## config.mk

```make
export PLATFORM = ihp-sg13g2
export DESIGN_NAME = instruction_fetch_unit_flat
export DESIGN_NICKNAME = d
export VERILOG_FILES = /design/src/rtl/instruction_fetch_unit_if.sv /design/src/rtl/instruction_fetch_unit.sv /design/src/flat_wrapper.sv
export SDC_FILE = /design/constraint.sdc
export NUM_CORES = 1
export LEC_CHECK = 0
export ABC_AREA = 1
export BUFFER_PORTS_ARGS = -buffer_cell sg13g2_buf_2
export CORE_ASPECT_RATIO = 1.2
export CORE_MARGIN = 17
export CORE_UTILIZATION = 46
export CTS_BUF_LIST = sg13g2_buf_2 sg13g2_buf_4 sg13g2_buf_8
export DETAILED_ROUTE_END_ITERATION = 10
export GPL_ROUTABILITY_DRIVEN = 0
export PLACE_DENSITY = 0.7
export SLEW_MARGIN = 10
export SYNTH_ARGS = -nofsm -noshare
export SYNTH_HDL_FRONTEND = slang
export SYNTH_SLANG_ARGS = --single-unit
```

## constraint.sdc

```tcl
create_clock -name clock -period 6.99 [get_ports clock]
set_input_delay 1.398 -clock clock [delete_from_list [all_inputs] [get_ports clock]]
set_output_delay 1.398 -clock clock [all_outputs]
set_load 0.02 [all_outputs]
```

## src/rtl/instruction_fetch_unit_if.sv

```systemverilog
// Instruction-memory read bus.
// The fetch unit is master; memory is slave.
interface instruction_fetch_unit_if #(
  parameter int ADDR_W  = 64,
  parameter int INSTR_W = 32
);
  logic               mem_req;
  logic [ADDR_W-1:0]  mem_addr;
  logic               mem_ack;
  logic [INSTR_W-1:0] mem_rdata;

  modport master (
    output mem_req,
    output mem_addr,
    input  mem_ack,
    input  mem_rdata
  );

  modport slave (
    input  mem_req,
    input  mem_addr,
    output mem_ack,
    output mem_rdata
  );
endinterface

```

## src/rtl/instruction_fetch_unit.sv

```systemverilog
// Fetch unit: owns PC and instruction register.
// One memory read per fetch, with a timeout.
module instruction_fetch_unit #(
  parameter int ADDR_W  = 64,
  parameter int INSTR_W = 32,
  parameter logic [ADDR_W-1:0] RESET_PC = '0,
  parameter int MAX_WAIT = 15
) (
  input  logic               clock,
  input  logic               reset,
  input  logic               fetch_start,
  input  logic               pc_load,
  input  logic               pc_sel,
  input  logic [ADDR_W-1:0]  branch_offset,
  input  logic [ADDR_W-1:0]  branch_target,
  instruction_fetch_unit_if.master mem,
  output logic [INSTR_W-1:0] instr,
  output logic               instr_valid,
  output logic [ADDR_W-1:0]  pc,
  output logic [ADDR_W-1:0]  fetched_pc,
  output logic               fetch_busy,
  output logic               fetch_err
);

  typedef enum logic {
    IDLE,
    BUSY
  } state_t;

  localparam logic [7:0] LAST_WAIT =
    8'(MAX_WAIT - 1);
  localparam logic [ADDR_W-1:0] ALIGN_MASK =
    ~ADDR_W'(3);

  state_t            state;
  state_t            state_n;
  logic [7:0]        wait_cnt;
  logic [ADDR_W-1:0] addr_q;
  logic [ADDR_W-1:0] next_pc;
  logic [ADDR_W-1:0] rel_pc;
  logic [ADDR_W-1:0] abs_pc;
  logic              timeout;

  assign mem.mem_req  = (state == BUSY);
  assign mem.mem_addr = addr_q;
  assign fetch_busy   = (state == BUSY);

  assign rel_pc  = fetched_pc
                 + (branch_offset << 2);
  assign abs_pc  = branch_target & ALIGN_MASK;
  assign next_pc = pc_load
                 ? (pc_sel ? abs_pc : rel_pc)
                 : pc;

  // An ack on the final wait cycle wins.
  assign timeout = (wait_cnt == LAST_WAIT)
                 && !mem.mem_ack;

  // State register; reset abandons any fetch.
  always_ff @(posedge clock or posedge reset) begin
    if (reset) state <= IDLE;
    else       state <= state_n;
  end

  // Next-state decode.
  always_comb begin
    state_n = state;
    unique case (state)
      IDLE: begin
        if (fetch_start) state_n = BUSY;
      end
      BUSY: begin
        if (mem.mem_ack) state_n = IDLE;
        else if (timeout) state_n = IDLE;
      end
      default: state_n = IDLE;
    endcase
  end

  // PC, address, IR and status registers.
  always_ff @(posedge clock or posedge reset) begin
    if (reset) begin
      pc          <= RESET_PC;
      fetched_pc  <= '0;
      instr       <= '0;
      instr_valid <= 1'b0;
      addr_q      <= '0;
      wait_cnt    <= '0;
      fetch_err   <= 1'b0;
    end else begin
      instr_valid <= 1'b0;
      unique case (state)
        IDLE: begin
          if (pc_load) pc <= next_pc;
          if (fetch_start) begin
            addr_q   <= next_pc;
            wait_cnt <= '0;
          end
        end
        BUSY: begin
          if (mem.mem_ack) begin
            instr       <= mem.mem_rdata;
            fetched_pc  <= addr_q;
            pc          <= addr_q + ADDR_W'(4);
            instr_valid <= 1'b1;
          end else if (timeout) begin
            fetch_err <= 1'b1;
          end else begin
            wait_cnt <= wait_cnt + 8'd1;
          end
        end
        default: ;
      endcase
    end
  end

endmodule

```

## src/flat_wrapper.sv

```systemverilog
// flat-port wrapper written by rule: the top's interface ports become plain ports
module instruction_fetch_unit_flat 
#(
  parameter int ADDR_W  = 64,
  parameter int INSTR_W = 32,
  parameter logic [ADDR_W-1:0] RESET_PC = '0,
  parameter int MAX_WAIT = 15
)
  (clock, reset, fetch_start, pc_load, pc_sel, branch_offset, branch_target, instr, instr_valid, pc, fetched_pc, fetch_busy, fetch_err, mem_mem_req, mem_mem_addr, mem_mem_ack, mem_mem_rdata);
  instruction_fetch_unit_if #(.ADDR_W(ADDR_W), .INSTR_W(INSTR_W)) mem_i ();
  input  logic clock;
  input  logic reset;
  input  logic fetch_start;
  input  logic pc_load;
  input  logic pc_sel;
  input  logic [ADDR_W-1:0] branch_offset;
  input  logic [ADDR_W-1:0] branch_target;
  output logic [INSTR_W-1:0] instr;
  output logic instr_valid;
  output logic [ADDR_W-1:0] pc;
  output logic [ADDR_W-1:0] fetched_pc;
  output logic fetch_busy;
  output logic fetch_err;
  output wire logic [$bits(mem_i.mem_req)-1:0] mem_mem_req;
  output wire logic [$bits(mem_i.mem_addr)-1:0] mem_mem_addr;
  input wire logic [$bits(mem_i.mem_ack)-1:0] mem_mem_ack;
  input wire logic [$bits(mem_i.mem_rdata)-1:0] mem_mem_rdata;
  assign mem_mem_req = mem_i.mem_req;
  assign mem_mem_addr = mem_i.mem_addr;
  assign mem_i.mem_ack = mem_mem_ack;
  assign mem_i.mem_rdata = mem_mem_rdata;
  instruction_fetch_unit #(.ADDR_W(ADDR_W), .INSTR_W(INSTR_W), .RESET_PC(RESET_PC), .MAX_WAIT(MAX_WAIT)) u_core (.clock(clock), .reset(reset), .fetch_start(fetch_start), .pc_load(pc_load), .pc_sel(pc_sel), .branch_offset(branch_offset), .branch_target(branch_target), .mem(mem_i), .instr(instr), .instr_valid(instr_valid), .pc(pc), .fetched_pc(fetched_pc), .fetch_busy(fetch_busy), .fetch_err(fetch_err));
endmodule
```

# Word level (Yosys, flattened, before mapping)
# Cells that the tools add are included.
# word_totals
regBits,235
latchBits,0
ram_bits,0
mem_bits_ro,0
out_inout_bits,228
mem_count,0
# classes
addsub,3
multipliers,0
n_div,0
order_cmp,0
eq_ne,6
shifts,0
n_mux,15
bitwise,2
n_reduce_logical,7
# op_table
op,n
$mux W64,4
$pmux W64 S2,1
$add A64 B3 Y64 const B,1
$add A64 B64 Y64,1
$mux W8,3
$pmux W8 S2,1
$ne A2 B2 Y1 const B,5
$add A8 B1 Y8 const B,1
$eq A8 B4 Y1 const B,1
$reduce_and A2 Y1,3
$reduce_and A3 Y1,2
$mux W1,5
$not A1 Y1,2
$pmux W1 S2,1
$logic_and A1 B1 Y1,1
$logic_not A1 Y1,1

# Depth between registers and ports, before layout
# Gate-level depths: netlist (run 1).
# depth
word_depth,5
ltp_mapped,50
ltp_nobuf,50

# Least setup slack after synthesis (run 1)
# No wires, ideal clock.
# synth_path
kind,input to register
start,in branch_offset[1]
end,reg u_core.pc[63]
setup_ns,0.118
arrival_ns,4.133
t_required_ns,6.872
path_slack_ns,2.739
path_stages,47
n_path_buf,0
path_cell_list,xor2_1 nand2_1 nand2_1 nand3_1 nand2_1 nand2_1 nand2_1 nand3_1 nand2_1 nand3_1 nand2_1 nand2_1 nand2_1 nand2_1 nand2_1 nand2_1 nand2_1 nand2_1 [11 not listed] nand2_1 nand2_2 nand3_1 nand2_1 nand2_1 nand2_1 nand2_1 nand2_1 nand2_1 nand2_1 nand2_1 nand2_1 a21oi_1 nand2b_1 nand2_1 nand3_1 nand2_2 nand2_2
# synth_between
elab_chain_cells,5
# synth_rtl
item,line_no,source
start: declaration,flat_wrapper.sv:16,input logic [ADDR_W-1:0] branch_offset;
$add A64 B64 Y64,instruction_fetch_unit.sv:49,+ (branch_offset << 2);
$mux W64 (2 in a row),instruction_fetch_unit.sv:52,? (pc_sel ? abs_pc : rel_pc)
$mux W64,instruction_fetch_unit.sv:94,if (pc_load) pc <= next_pc;
$pmux W64 S2,instruction_fetch_unit.sv:92,unique case (state)
end signal: assignment,instruction_fetch_unit.sv:94,
end signal: assignment,instruction_fetch_unit.sv:104,pc <= addr_q + ADDR_W'(4);
end: declaration,instruction_fetch_unit.sv:19,"output logic [ADDR_W-1:0] pc,"
# Every way passes these cells. The select of a mux whose other input is x is not followed.
# A chain may end at the register's enable or synchronous reset.

# Worst setup path after layout (run 1)
# layout_path
start,in branch_offset[4]
end,reg u_core.pc[63]
# The elaborated chain is that of the path after synthesis.

==> flow_summary.toml, run 1 <==
[cts]
path_clk_slew_ps = 30
h-tree-depth = 3
clock_latency_ps = 280
clock-sinks = 235
cts_hold_buf = 0
cts_root_buffer = "buf_8"
cts_resized = 0
clockBufferDepth = 3
cts_setup_buffers = 0
cts_tree = "done"
cts_buffers = 39

[min_path]
holdPathEnd = "u_core.fetch_err$_DFFE_PP0P_"
hold_path_startpoint = "u_core.fetch_err$_DFFE_PP0P_"
hold_class = "register to register"
holdPathStages = 1

[synth]
synth_area_per_cell_um2 = 13.1
yosys_warnings = 1
ys_ff_latch = 235
synth_cell_types = 33
syn_inst = 2047
synth_ff_type = "dfrbpq_1"
synth_fp_nets = 2213
yosysSeqAreaShare_pct = 42.9
netlist_area_um2 = 26800

[critical_path]
crit_buf_inv = 1
cp.required_ps = 7150
cpMaxStageDelayCell = "nand2_1"
r2r_end = "u_core.pc[63]$_DFFE_PP0P_"
reg2reg_from = "u_core.mem.mem_addr[2]$_DFFE_PP0P_"
cpPeakStageDelay_ps = 140
r2r_cells = 47
start_kind = "primary input"
end_kind = "register"
crit_path_max_fanout = 4
critPathMostFrequentCell = "nand2_1"
reg2reg_setup_slack_ps = 2640
cp.arrival_ps = 5250
crit_family = "simple AND/OR/NAND/NOR gates"
path_class = "primary input to register"

[final_layout]
final_area_um2 = 31700
final_common_cell = "buf_2"
fill_cells = 3417
antenna_cells = 0
final_cell_mix = "buf_2, nand2_1, o21ai_1, inv_1, dfrbpq_1"
drive_above_1_share_pct = 19.1
syn_to_final_growth_pct = 18.1
nNetsFinal = 2704
fin_util_pct = 55.2

[run_status]
status = "complete, no violations"

[routing]
drt_iter0_markers = 902
ant_nets = 0
wl_metal4_mm = 2.65
wl_metal3_mm = 31.9
first_pass_iters = 5
post_drt_wl_per_cell_um = 27.7
route.detailed.drc = 0
vias = 15200
wl_metal2_mm = 35.8
viasPerCell = 5.99
wl_mm = 70.4

[placement]
placed_area_um2 = 30700
dp_hpwl_mm = 58.1
port_buffers = 389

[grt]
grt_pass1_vias = 15300
grt_max_degree = 9
antenna_found_initial = 0
globalRouteTotalUtil_pct = 11.8
grt_pass1_wl_mm = 106
grt_overflow = 0

[power_and_ir_drop]
powerDensity_nw_per_um2 = 169
power_mw = 5.36
peakVddDrop_uv = 5220
p_leak_nw = 1740

[sta]
final-max-slew-violation-count = 0
finalSetupTns_ps = 0
finalClockSkew_ps = 10.8
fin_crit_sh_pct = 72.8
whs_ps = 310
hold_viol_final = 0
final_period_minus_worst_setup_slack_ps = 5090
grt_setup_unrepaired = "no"
worst_pin_slew_ps = 492
relSlewSlack_pct = 80.4
drv_fanout = 0
setup_viol = 0
fmax_ghz = 0.196

[die]
start_util_pct = 46.8
core_region_area_um2 = 57300
die_area_um2 = 75900
n_tap_cell = 0
num_rows = 69
die_h_um = 299
die_w_um = 254
boundaryPins = 394

[run]
cap_violations = 0
[sequential cells by signal, summed over array words and instances, names as in the netlist]
register	count
u_core.fetched_pc	64
u_core.mem.mem_addr	64
u_core.pc	64
u_core.instr	32
u_core.wait_cnt	8
u_core.fetch_busy	1
u_core.fetch_err	1
u_core.instr_valid	1
[cell type report]
type	instances	area, um2	area share [%]
Multi-Input combinational cell	1453	13000	41.1
Clock buffer	41	967	3.05
Clock inverter	1	10.9	0.0344
Inverter	260	1460	4.61
Timing Repair Buffer	549	4690	14.8
Sequential cell	235	11500	36.4
[worst reg2reg max path, delay by kind of cell (launching register included)]
| kind | cells | stage delay (ps) |
|---|---|---|
| and+or+nand+nor | 29 | 2970 |
| buffers and inverters | 16 | 800 |
| DFF | 1 | 240 |
| xor gates and xnor gates | 1 | 130 |
| AOI/OAI and AO/OA | 1 | 80 |
[layer usage]
metal,share of wire [%],track usage [%]
Metal2,51,28.7
Metal3,45,19.1
Metal4,3.8,0.359
Metal5,0.0057,0
[Yosys cell counts, types with 6 or more instances]
library cell    n  area share (%)
nand3_1        38             1.3
dfrbpq_1      235              43
nand2_2        14            0.57
nand2_1       374              10
nand2b_1       38             1.3
and2_1         19            0.64
inv_1         243             4.9
mux2_1         40             2.7
nor3_1         27            0.91
a22oi_1        23            0.93
inv_2          13            0.35
a21o_1         33             1.6
nor2b_1        41             1.4
xnor2_1        30             1.6
nor4_1          6            0.24
or2_1           6            0.20
o21ai_1       338              11
buf_1          88             2.4
xor2_1          6            0.32
nor2_2         14            0.57
nor2_1        198             5.4
a21oi_1       191             6.5
[cell families (layout without fill, tap and decap cells)]
logic type | count (synthesis) | in the layout | share of synthesized area (%)
compound gates | 591 | 591 | 20.7
xor+xnor | 36 | 36 | 1.95
buf+inv | 359 | 851 | 8.52
flops | 235 | 235 | 42.9
mux | 40 | 40 | 2.71
simple gates | 786 | 786 | 23.2
[worst max path at each step]
stage | start | end | slack [ps] | depth (start not counted)
floorplan | reset | u_core.fetch_busy$_DFF_PP0_ | 1410 | 1
global placement | branch_offset[1] | u_core.pc[63]$_DFFE_PP0P_ | 1700 | 48
detailed placement | branch_offset[1] | u_core.pc[63]$_DFFE_PP0P_ | 1640 | 48
CTS | branch_offset[4] | u_core.pc[63]$_DFFE_PP0P_ | 1950 | 48
global route | branch_offset[1] | u_core.pc[63]$_DFFE_PP0P_ | 1450 | 48
finish | branch_offset[4] | u_core.pc[63]$_DFFE_PP0P_ | 1900 | 48
[power by group]
part / total, mW / internal (mW) / switching [mW]
Clock: 0.789 / 0.434 / 0.354
Sequential: 2.69 / 2.42 / 0.268
Combinational: 1.88 / 0.686 / 1.19
[through the flow]
step                instances  worst slack (ps)
floorplan                2047              1410
global placement         2497              1700
detailed placement       2497              1640
CTS                      2539              1950
global route             2539              1450
finish                   2539              1900
(Power assumes the default switching activity.)
==> run 2: changes to the inputs <==
clock period = 5.08 ns   (was 6.99 ns; I/O delays follow)
==> flow_summary.toml, run 2 (synthesis results as in run 1) <==
[routing]
post_drt_wl_per_cell_um = 27.6
ant_nets = 0
first_pass_iters = 5
route.detailed.drc = 0
wl_metal2_mm = 35.5
drt_iter0_markers = 837
vias = 15200
wl_metal4_mm = 2.05
wl_mm = 70.0
viasPerCell = 6.00
wl_metal3_mm = 32.5

[die]
core_region_area_um2 = 57300
boundaryPins = 394
die_area_um2 = 75900
num_rows = 69
start_util_pct = 46.8
die_w_um = 254
n_tap_cell = 0
die_h_um = 299

[grt]
grt_overflow = 0
grt_pass1_wl_mm = 105
globalRouteTotalUtil_pct = 11.7
antenna_found_initial = 0
grt_pass1_vias = 15100
grt_max_degree = 9

[cts]
clock-sinks = 235
clockBufferDepth = 3
cts_setup_buffers = 0
cts_root_buffer = "buf_8"
clock_latency_ps = 280
cts_buffers = 39
cts_tree = "done"
h-tree-depth = 3
path_clk_slew_ps = 30

[final_layout]
final_common_cell = "buf_2"
drive_above_1_share_pct = 19.2
syn_to_final_growth_pct = 18.0
multiInputGateArea_um2 = 13000
final_area_um2 = 31600
fill_cells = 3377
antenna_cells = 0
nNetsFinal = 2699
final_cell_mix = "buf_2, nand2_1, o21ai_1, inv_1, dfrbpq_1"
regArea_um2 = 11500

[sta]
fmax_ghz = 0.218
final-max-slew-violation-count = 0
final_period_minus_worst_setup_slack_ps = 4590
drv_fanout = 0
finalClockSkew_ps = 11.7
setup_viol = 0
worst_pin_slew_ps = 473
grt_setup_unrepaired = "no"
relSlewSlack_pct = 81.1
finalSetupTns_ps = 0
finalWorstSetupSlack_ps = 489
hold_viol_final = 0
fin_crit_sh_pct = 90.4

[critical_path]
cpMaxStageDelayCell = "nand2_1"
path_class = "primary input to register"
cp.arrival_ps = 4750
start_kind = "primary input"
end_kind = "register"
cp.required_ps = 5240
critPathMostFrequentCell = "nand2_1"
crit_path_max_fanout = 4
cpPeakStageDelay_ps = 140

[placement]
dp_hpwl_mm = 58.0
port_buffers = 389
dp_slack_ps = 166
placed_area_um2 = 30700

[power_and_ir_drop]
p_leak_nw = 1750
powerDensity_nw_per_um2 = 233
peakVddDrop_uv = 3760

[min_path]
hold_class = "register to register"

[run_status]
status = "complete, no violations"

[run]
cap_violations = 0
-- run 2: repair_timing --
item,in CTS,in global routing
gates resized for setup,0,3
endpoints found under the hold margin,0,0
hold buffers,0,0
endpoints found under the setup margin,0,5
-- run 2: final cells by class --
class                           count  area share (%)
Multi-Input combinational cell   1453            41.2
Sequential cell                   235            36.4
Timing Repair Buffer              544            14.7
Inverter                          260            4.62
Clock buffer                       41            3.06
Clock inverter                      2          0.0516
-- run 2: path summary, 6_finish.rpt --
| kind | from | endpoint | slack (ps) | depth (start not counted) |
|---|---|---|---|---|
| min reg2reg | u_core.pc[6]$_DFFE_PP0P_ | u_core.pc[6]$_DFFE_PP0P_ | 310 | 2 |
| min in group asynchronous | reset | u_core.mem.mem_addr[58]$_DFFE_PP0P_ | 1190 | 3 |
| max | branch_offset[1] | u_core.pc[62]$_DFFE_PP0P_ | 490 | 50 |
| max in group asynchronous | reset | u_core.fetched_pc[19]$_DFFE_PP0P_ | 2900 | 7 |
| min | u_core.pc[6]$_DFFE_PP0P_ | u_core.pc[6]$_DFFE_PP0P_ | 310 | 2 |
| max reg2reg | u_core.mem.mem_addr[3]$_DFFE_PP0P_ | u_core.pc[63]$_DFFE_PP0P_ | 750 | 47 |
-- run 2: worst max-delay path: cells and delay by family --
kind | cells | cell delay [ps]
xor+xnor | 1 | 110
simple gates | 48 | 3530
buf+inv | 1 | 80
-- run 2: power by group --
part | switching, mW | total, mW | internal (mW)
clock | 0.490 | 1.09 | 0.598
sequential | 0.375 | 3.71 | 3.34
combinational | 1.63 | 2.58 | 0.946
total | 2.50 | 7.38 | 4.88
-- run 2: per-layer routing --
metal	share of wire [%]	track usage [%]	up-vias
Metal1	-	-	7816
Metal5	0	0	-
Metal3	46	19.5	357
Metal2	51	28.1	7045
Metal4	2.9	0.171	0
-- run 2: stage by stage --
stage	cells	utilization (%)	hold slack (ps)	power (mW)
finish	2535	55.2	305	7.38
global route	2535	55.2	326	7.78
CTS	2535	55.2	311	7.38
detailed placement	2492	53.5	291	6.30
global placement	2492	53.5	293	6.25
floorplan	2047	-	288	5.28
==> run 3: changes to the inputs <==
--- a/config.mk
+++ b/config.mk
@@ -7,3 +7,2 @@
 export LEC_CHECK = 0
-export ABC_AREA = 1
 export BUFFER_PORTS_ARGS = -buffer_cell sg13g2_buf_2
@@ -16,2 +15,3 @@
 export PLACE_DENSITY = 0.7
+export SKIP_CTS_REPAIR_TIMING = 1
 export SLEW_MARGIN = 10
--- a/constraint.sdc
+++ b/constraint.sdc
@@ -3,2 +3,2 @@
 set_output_delay 1.016 -clock clock [all_outputs]
-set_load 0.02 [all_outputs]
+set_load 0.1 [all_outputs]
==> flow_summary.toml, run 3 <==
[routing]
vias = 14800
ant_nets = 0
first_pass_iters = 4
drt_iter0_markers = 1029
wl_mm = 73.4
viasPerCell = 6.60
post_drt_wl_per_cell_um = 32.7
route.detailed.drc = 0

[power_and_ir_drop]
p_comb_share_pct = 50.7
netSwitchingFraction_pct = 48.0
powerDensity_nw_per_um2 = 331
p_switching_mw = 5.06
pwr-share-seq_pct = 39.0
p_leak_nw = 1970
clkPwrFrac_pct = 10.3
peakVddDrop_uv = 7050
intPower_mw = 5.49

[synth]
synth_common_cells = "dfrbpq_1, buf_1, o21ai_1"
synth_ff_type = "dfrbpq_1"
synth_cell_types = 32
yosysTopAreaCellShare_pct = 40.7
synthXorXnorAreaFrac_pct = 8.71
synth_compound_area_share_pct = 16.0
netlist_area_um2 = 28300
synth_comb_area_leader = "simple AND/OR/NAND/NOR gates"
yosys_warnings = 1
synth_fp_nets = 2084
synth_simple_gate_area_share_pct = 18.3
synth_area_leaders = "dfrbpq_1, mux2_1, o21ai_1, buf_1, xnor2_1"
synth.largest_area_cell = "dfrbpq_1"
synth_area_per_cell_um2 = 14.8
synthMuxAreaShare_pct = 8.07
syn_inst = 1918
yosysMostFrequentCell = "dfrbpq_1"
ys_ff_latch = 235
yosysSeqAreaShare_pct = 40.7

[critical_path]
r2r_cells = 14
reg2reg_from = "u_core.mem.mem_addr[2]$_DFFE_PP0P_"
start_kind = "primary input"
cp.required_ps = 5240
path_class = "primary input to register"
end_kind = "register"
crit_path_max_fanout = 4
r2r_end = "u_core.pc[63]$_DFFE_PP0P_"
reg2reg_setup_slack_ps = 1630
cp.arrival_ps = 3790

[final_layout]
final_common_cell = "buf_2"
drive_above_1_share_pct = 19.6
syn_to_final_growth_pct = 12.6
nNetsFinal = 2405
fill_cells = 3517
final_cell_mix = "buf_2, dfrbpq_1, o21ai_1, nand2_1, nor2_1"
antenna_cells = 0

[grt]
metal2_usage_pct = 29.6
grt_use_metal3_pct = 18.3
busiest_layer = "Metal2"
grt_pass1_wl_mm = 109
antenna_found_initial = 0
grt_max_degree = 9
grt_pass1_vias = 14700
grtUsagemetal4_pct = 0.136
grt_overflow = 0
globalRouteTotalUtil_pct = 11.7

[die]
start_util_pct = 46.7
boundaryPins = 394
die_w_um = 261
die_area_um2 = 79700
die_h_um = 306
num_rows = 71
n_tap_cell = 0
core_region_area_um2 = 60700

[min_path]
hold_class = "register to register"
holdPathEnd = "u_core.fetch_err$_DFFE_PP0P_"
holdPathStages = 1
hold_path_startpoint = "u_core.fetch_err$_DFFE_PP0P_"

[cts]
path_clk_slew_ps = 30
clock-sinks = 235
clockBufferDepth = 3
cts_buffers = 39
clock_latency_ps = 290
cts_root_buffer = "buf_8"
cts_tree = "done"
h-tree-depth = 3

[sta]
finalSetupTns_ps = 0
final-max-slew-violation-count = 0
fin_crit_sh_pct = 71.5
relSlewSlack_pct = 77.6
fmax_ghz = 0.275
drv_fanout = 0
setup_viol = 0
finalClockSkew_ps = 14.2
grt_setup_unrepaired = "no"
whs_ps = 291
worst_pin_slew_ps = 561
final_period_minus_worst_setup_slack_ps = 3630
hold_viol_final = 0

[run_status]
status = "complete, no violations"

[placement]
dp_hpwl_mm = 59.4
port_buffers = 389

[run]
cap_violations = 0
[run 3: cell count changes in the layout (fill, tap and decap cells not counted), moves of 16 or more]
cell	change
nand2_1	-177
or2_1	+21
o21ai_1	-126
a22oi_1	+16
nand2_2	-17
nor2_1	-43
xnor2_1	+74
inv_1	-176
a21oi_1	-55
mux2_1	+86
xor2_1	+60
nand4_1	+24
a221oi_1	+36
[run 3: routing by layer]
layer | routed length (um) | vias up
Metal1 | - | 7253
Metal4 | 3230 | 2
Metal3 | 32300 | 473
Metal5 | 40 | -
Metal2 | 37700 | 7053
[run 3: worst max-delay path by stage]
stage,start,endpoint,depth (start not counted)
after floorplan,reset,u_core.fetch_busy$_DFF_PP0_,1
after global placement,branch_offset[1],u_core.mem.mem_addr[63]$_DFFE_PP0P_,14
after detailed placement,branch_offset[3],u_core.mem.mem_addr[61]$_DFFE_PP0P_,14
after CTS,branch_offset[5],u_core.mem.mem_addr[61]$_DFFE_PP0P_,14
after global routing,branch_offset[3],u_core.mem.mem_addr[61]$_DFFE_PP0P_,14
final,branch_offset[5],u_core.mem.mem_addr[61]$_DFFE_PP0P_,14
[run 3: cell families (layout without fill, tap and decap cells)]
| kind of cell | after synthesis | count (layout) |
|---|---|---|
| and+or+nand+nor | 612 | 612 |
| xor gates and xnor gates | 170 | 170 |
| AOI/OAI and AO/OA | 456 | 456 |
| muxes | 126 | 126 |
| DFF | 235 | 235 |
| buffers and inverters | 319 | 642 |
[run 3: through the flow]
stage	total power [mW]	utilization (%)	cell area, um2	instances	worst slack [ps]
finish	10.6	52.6	31900	2241	1450
detailed placement	9.46	50.9	30900	2198	1170
global placement	9.38	50.9	30900	2198	1210
floorplan	8.35	-	28300	1918	1840
global route	11.0	52.6	31900	2241	1210
CTS	10.6	52.6	31900	2241	1470
[run 3: layout make-up]
class | count | area, um2 | area share (%)
repair buffers | 532 | 4570 | 14.3
clock inverters | 2 | 16.3 | 0.0512
multi-input cells | 1364 | 14500 | 45.4
clock buffers | 41 | 967 | 3.03
flip-flops and latches | 235 | 11500 | 36.1
inverters | 67 | 367 | 1.15
[run 3: power groups by stage]
| stage | combinational, mW | sequential [mW] | clock (mW) |
|---|---|---|---|
| after floorplan | 2.11 | 6.24 | 0 |
| after global placement | 5.28 | 4.10 | 0 |
| after detailed placement | 5.33 | 4.13 | 0 |
| after CTS | 5.35 | 4.11 | 1.09 |
| after global routing | 5.64 | 4.21 | 1.17 |
| final | 5.35 | 4.12 | 1.09 |
[run 3: critical path, cell delays in order]
cell and delay, ps:
buf_2 70, xnor2_1 120, nor4_1 250, a221oi_1 280
or3_1 280, a21oi_1 240, nor4_2 150, nor4_1 500
o21ai_1 270, a221oi_1 210, nor3_1 90, xnor2_1 130
o21ai_1 110, a22oi_1 80
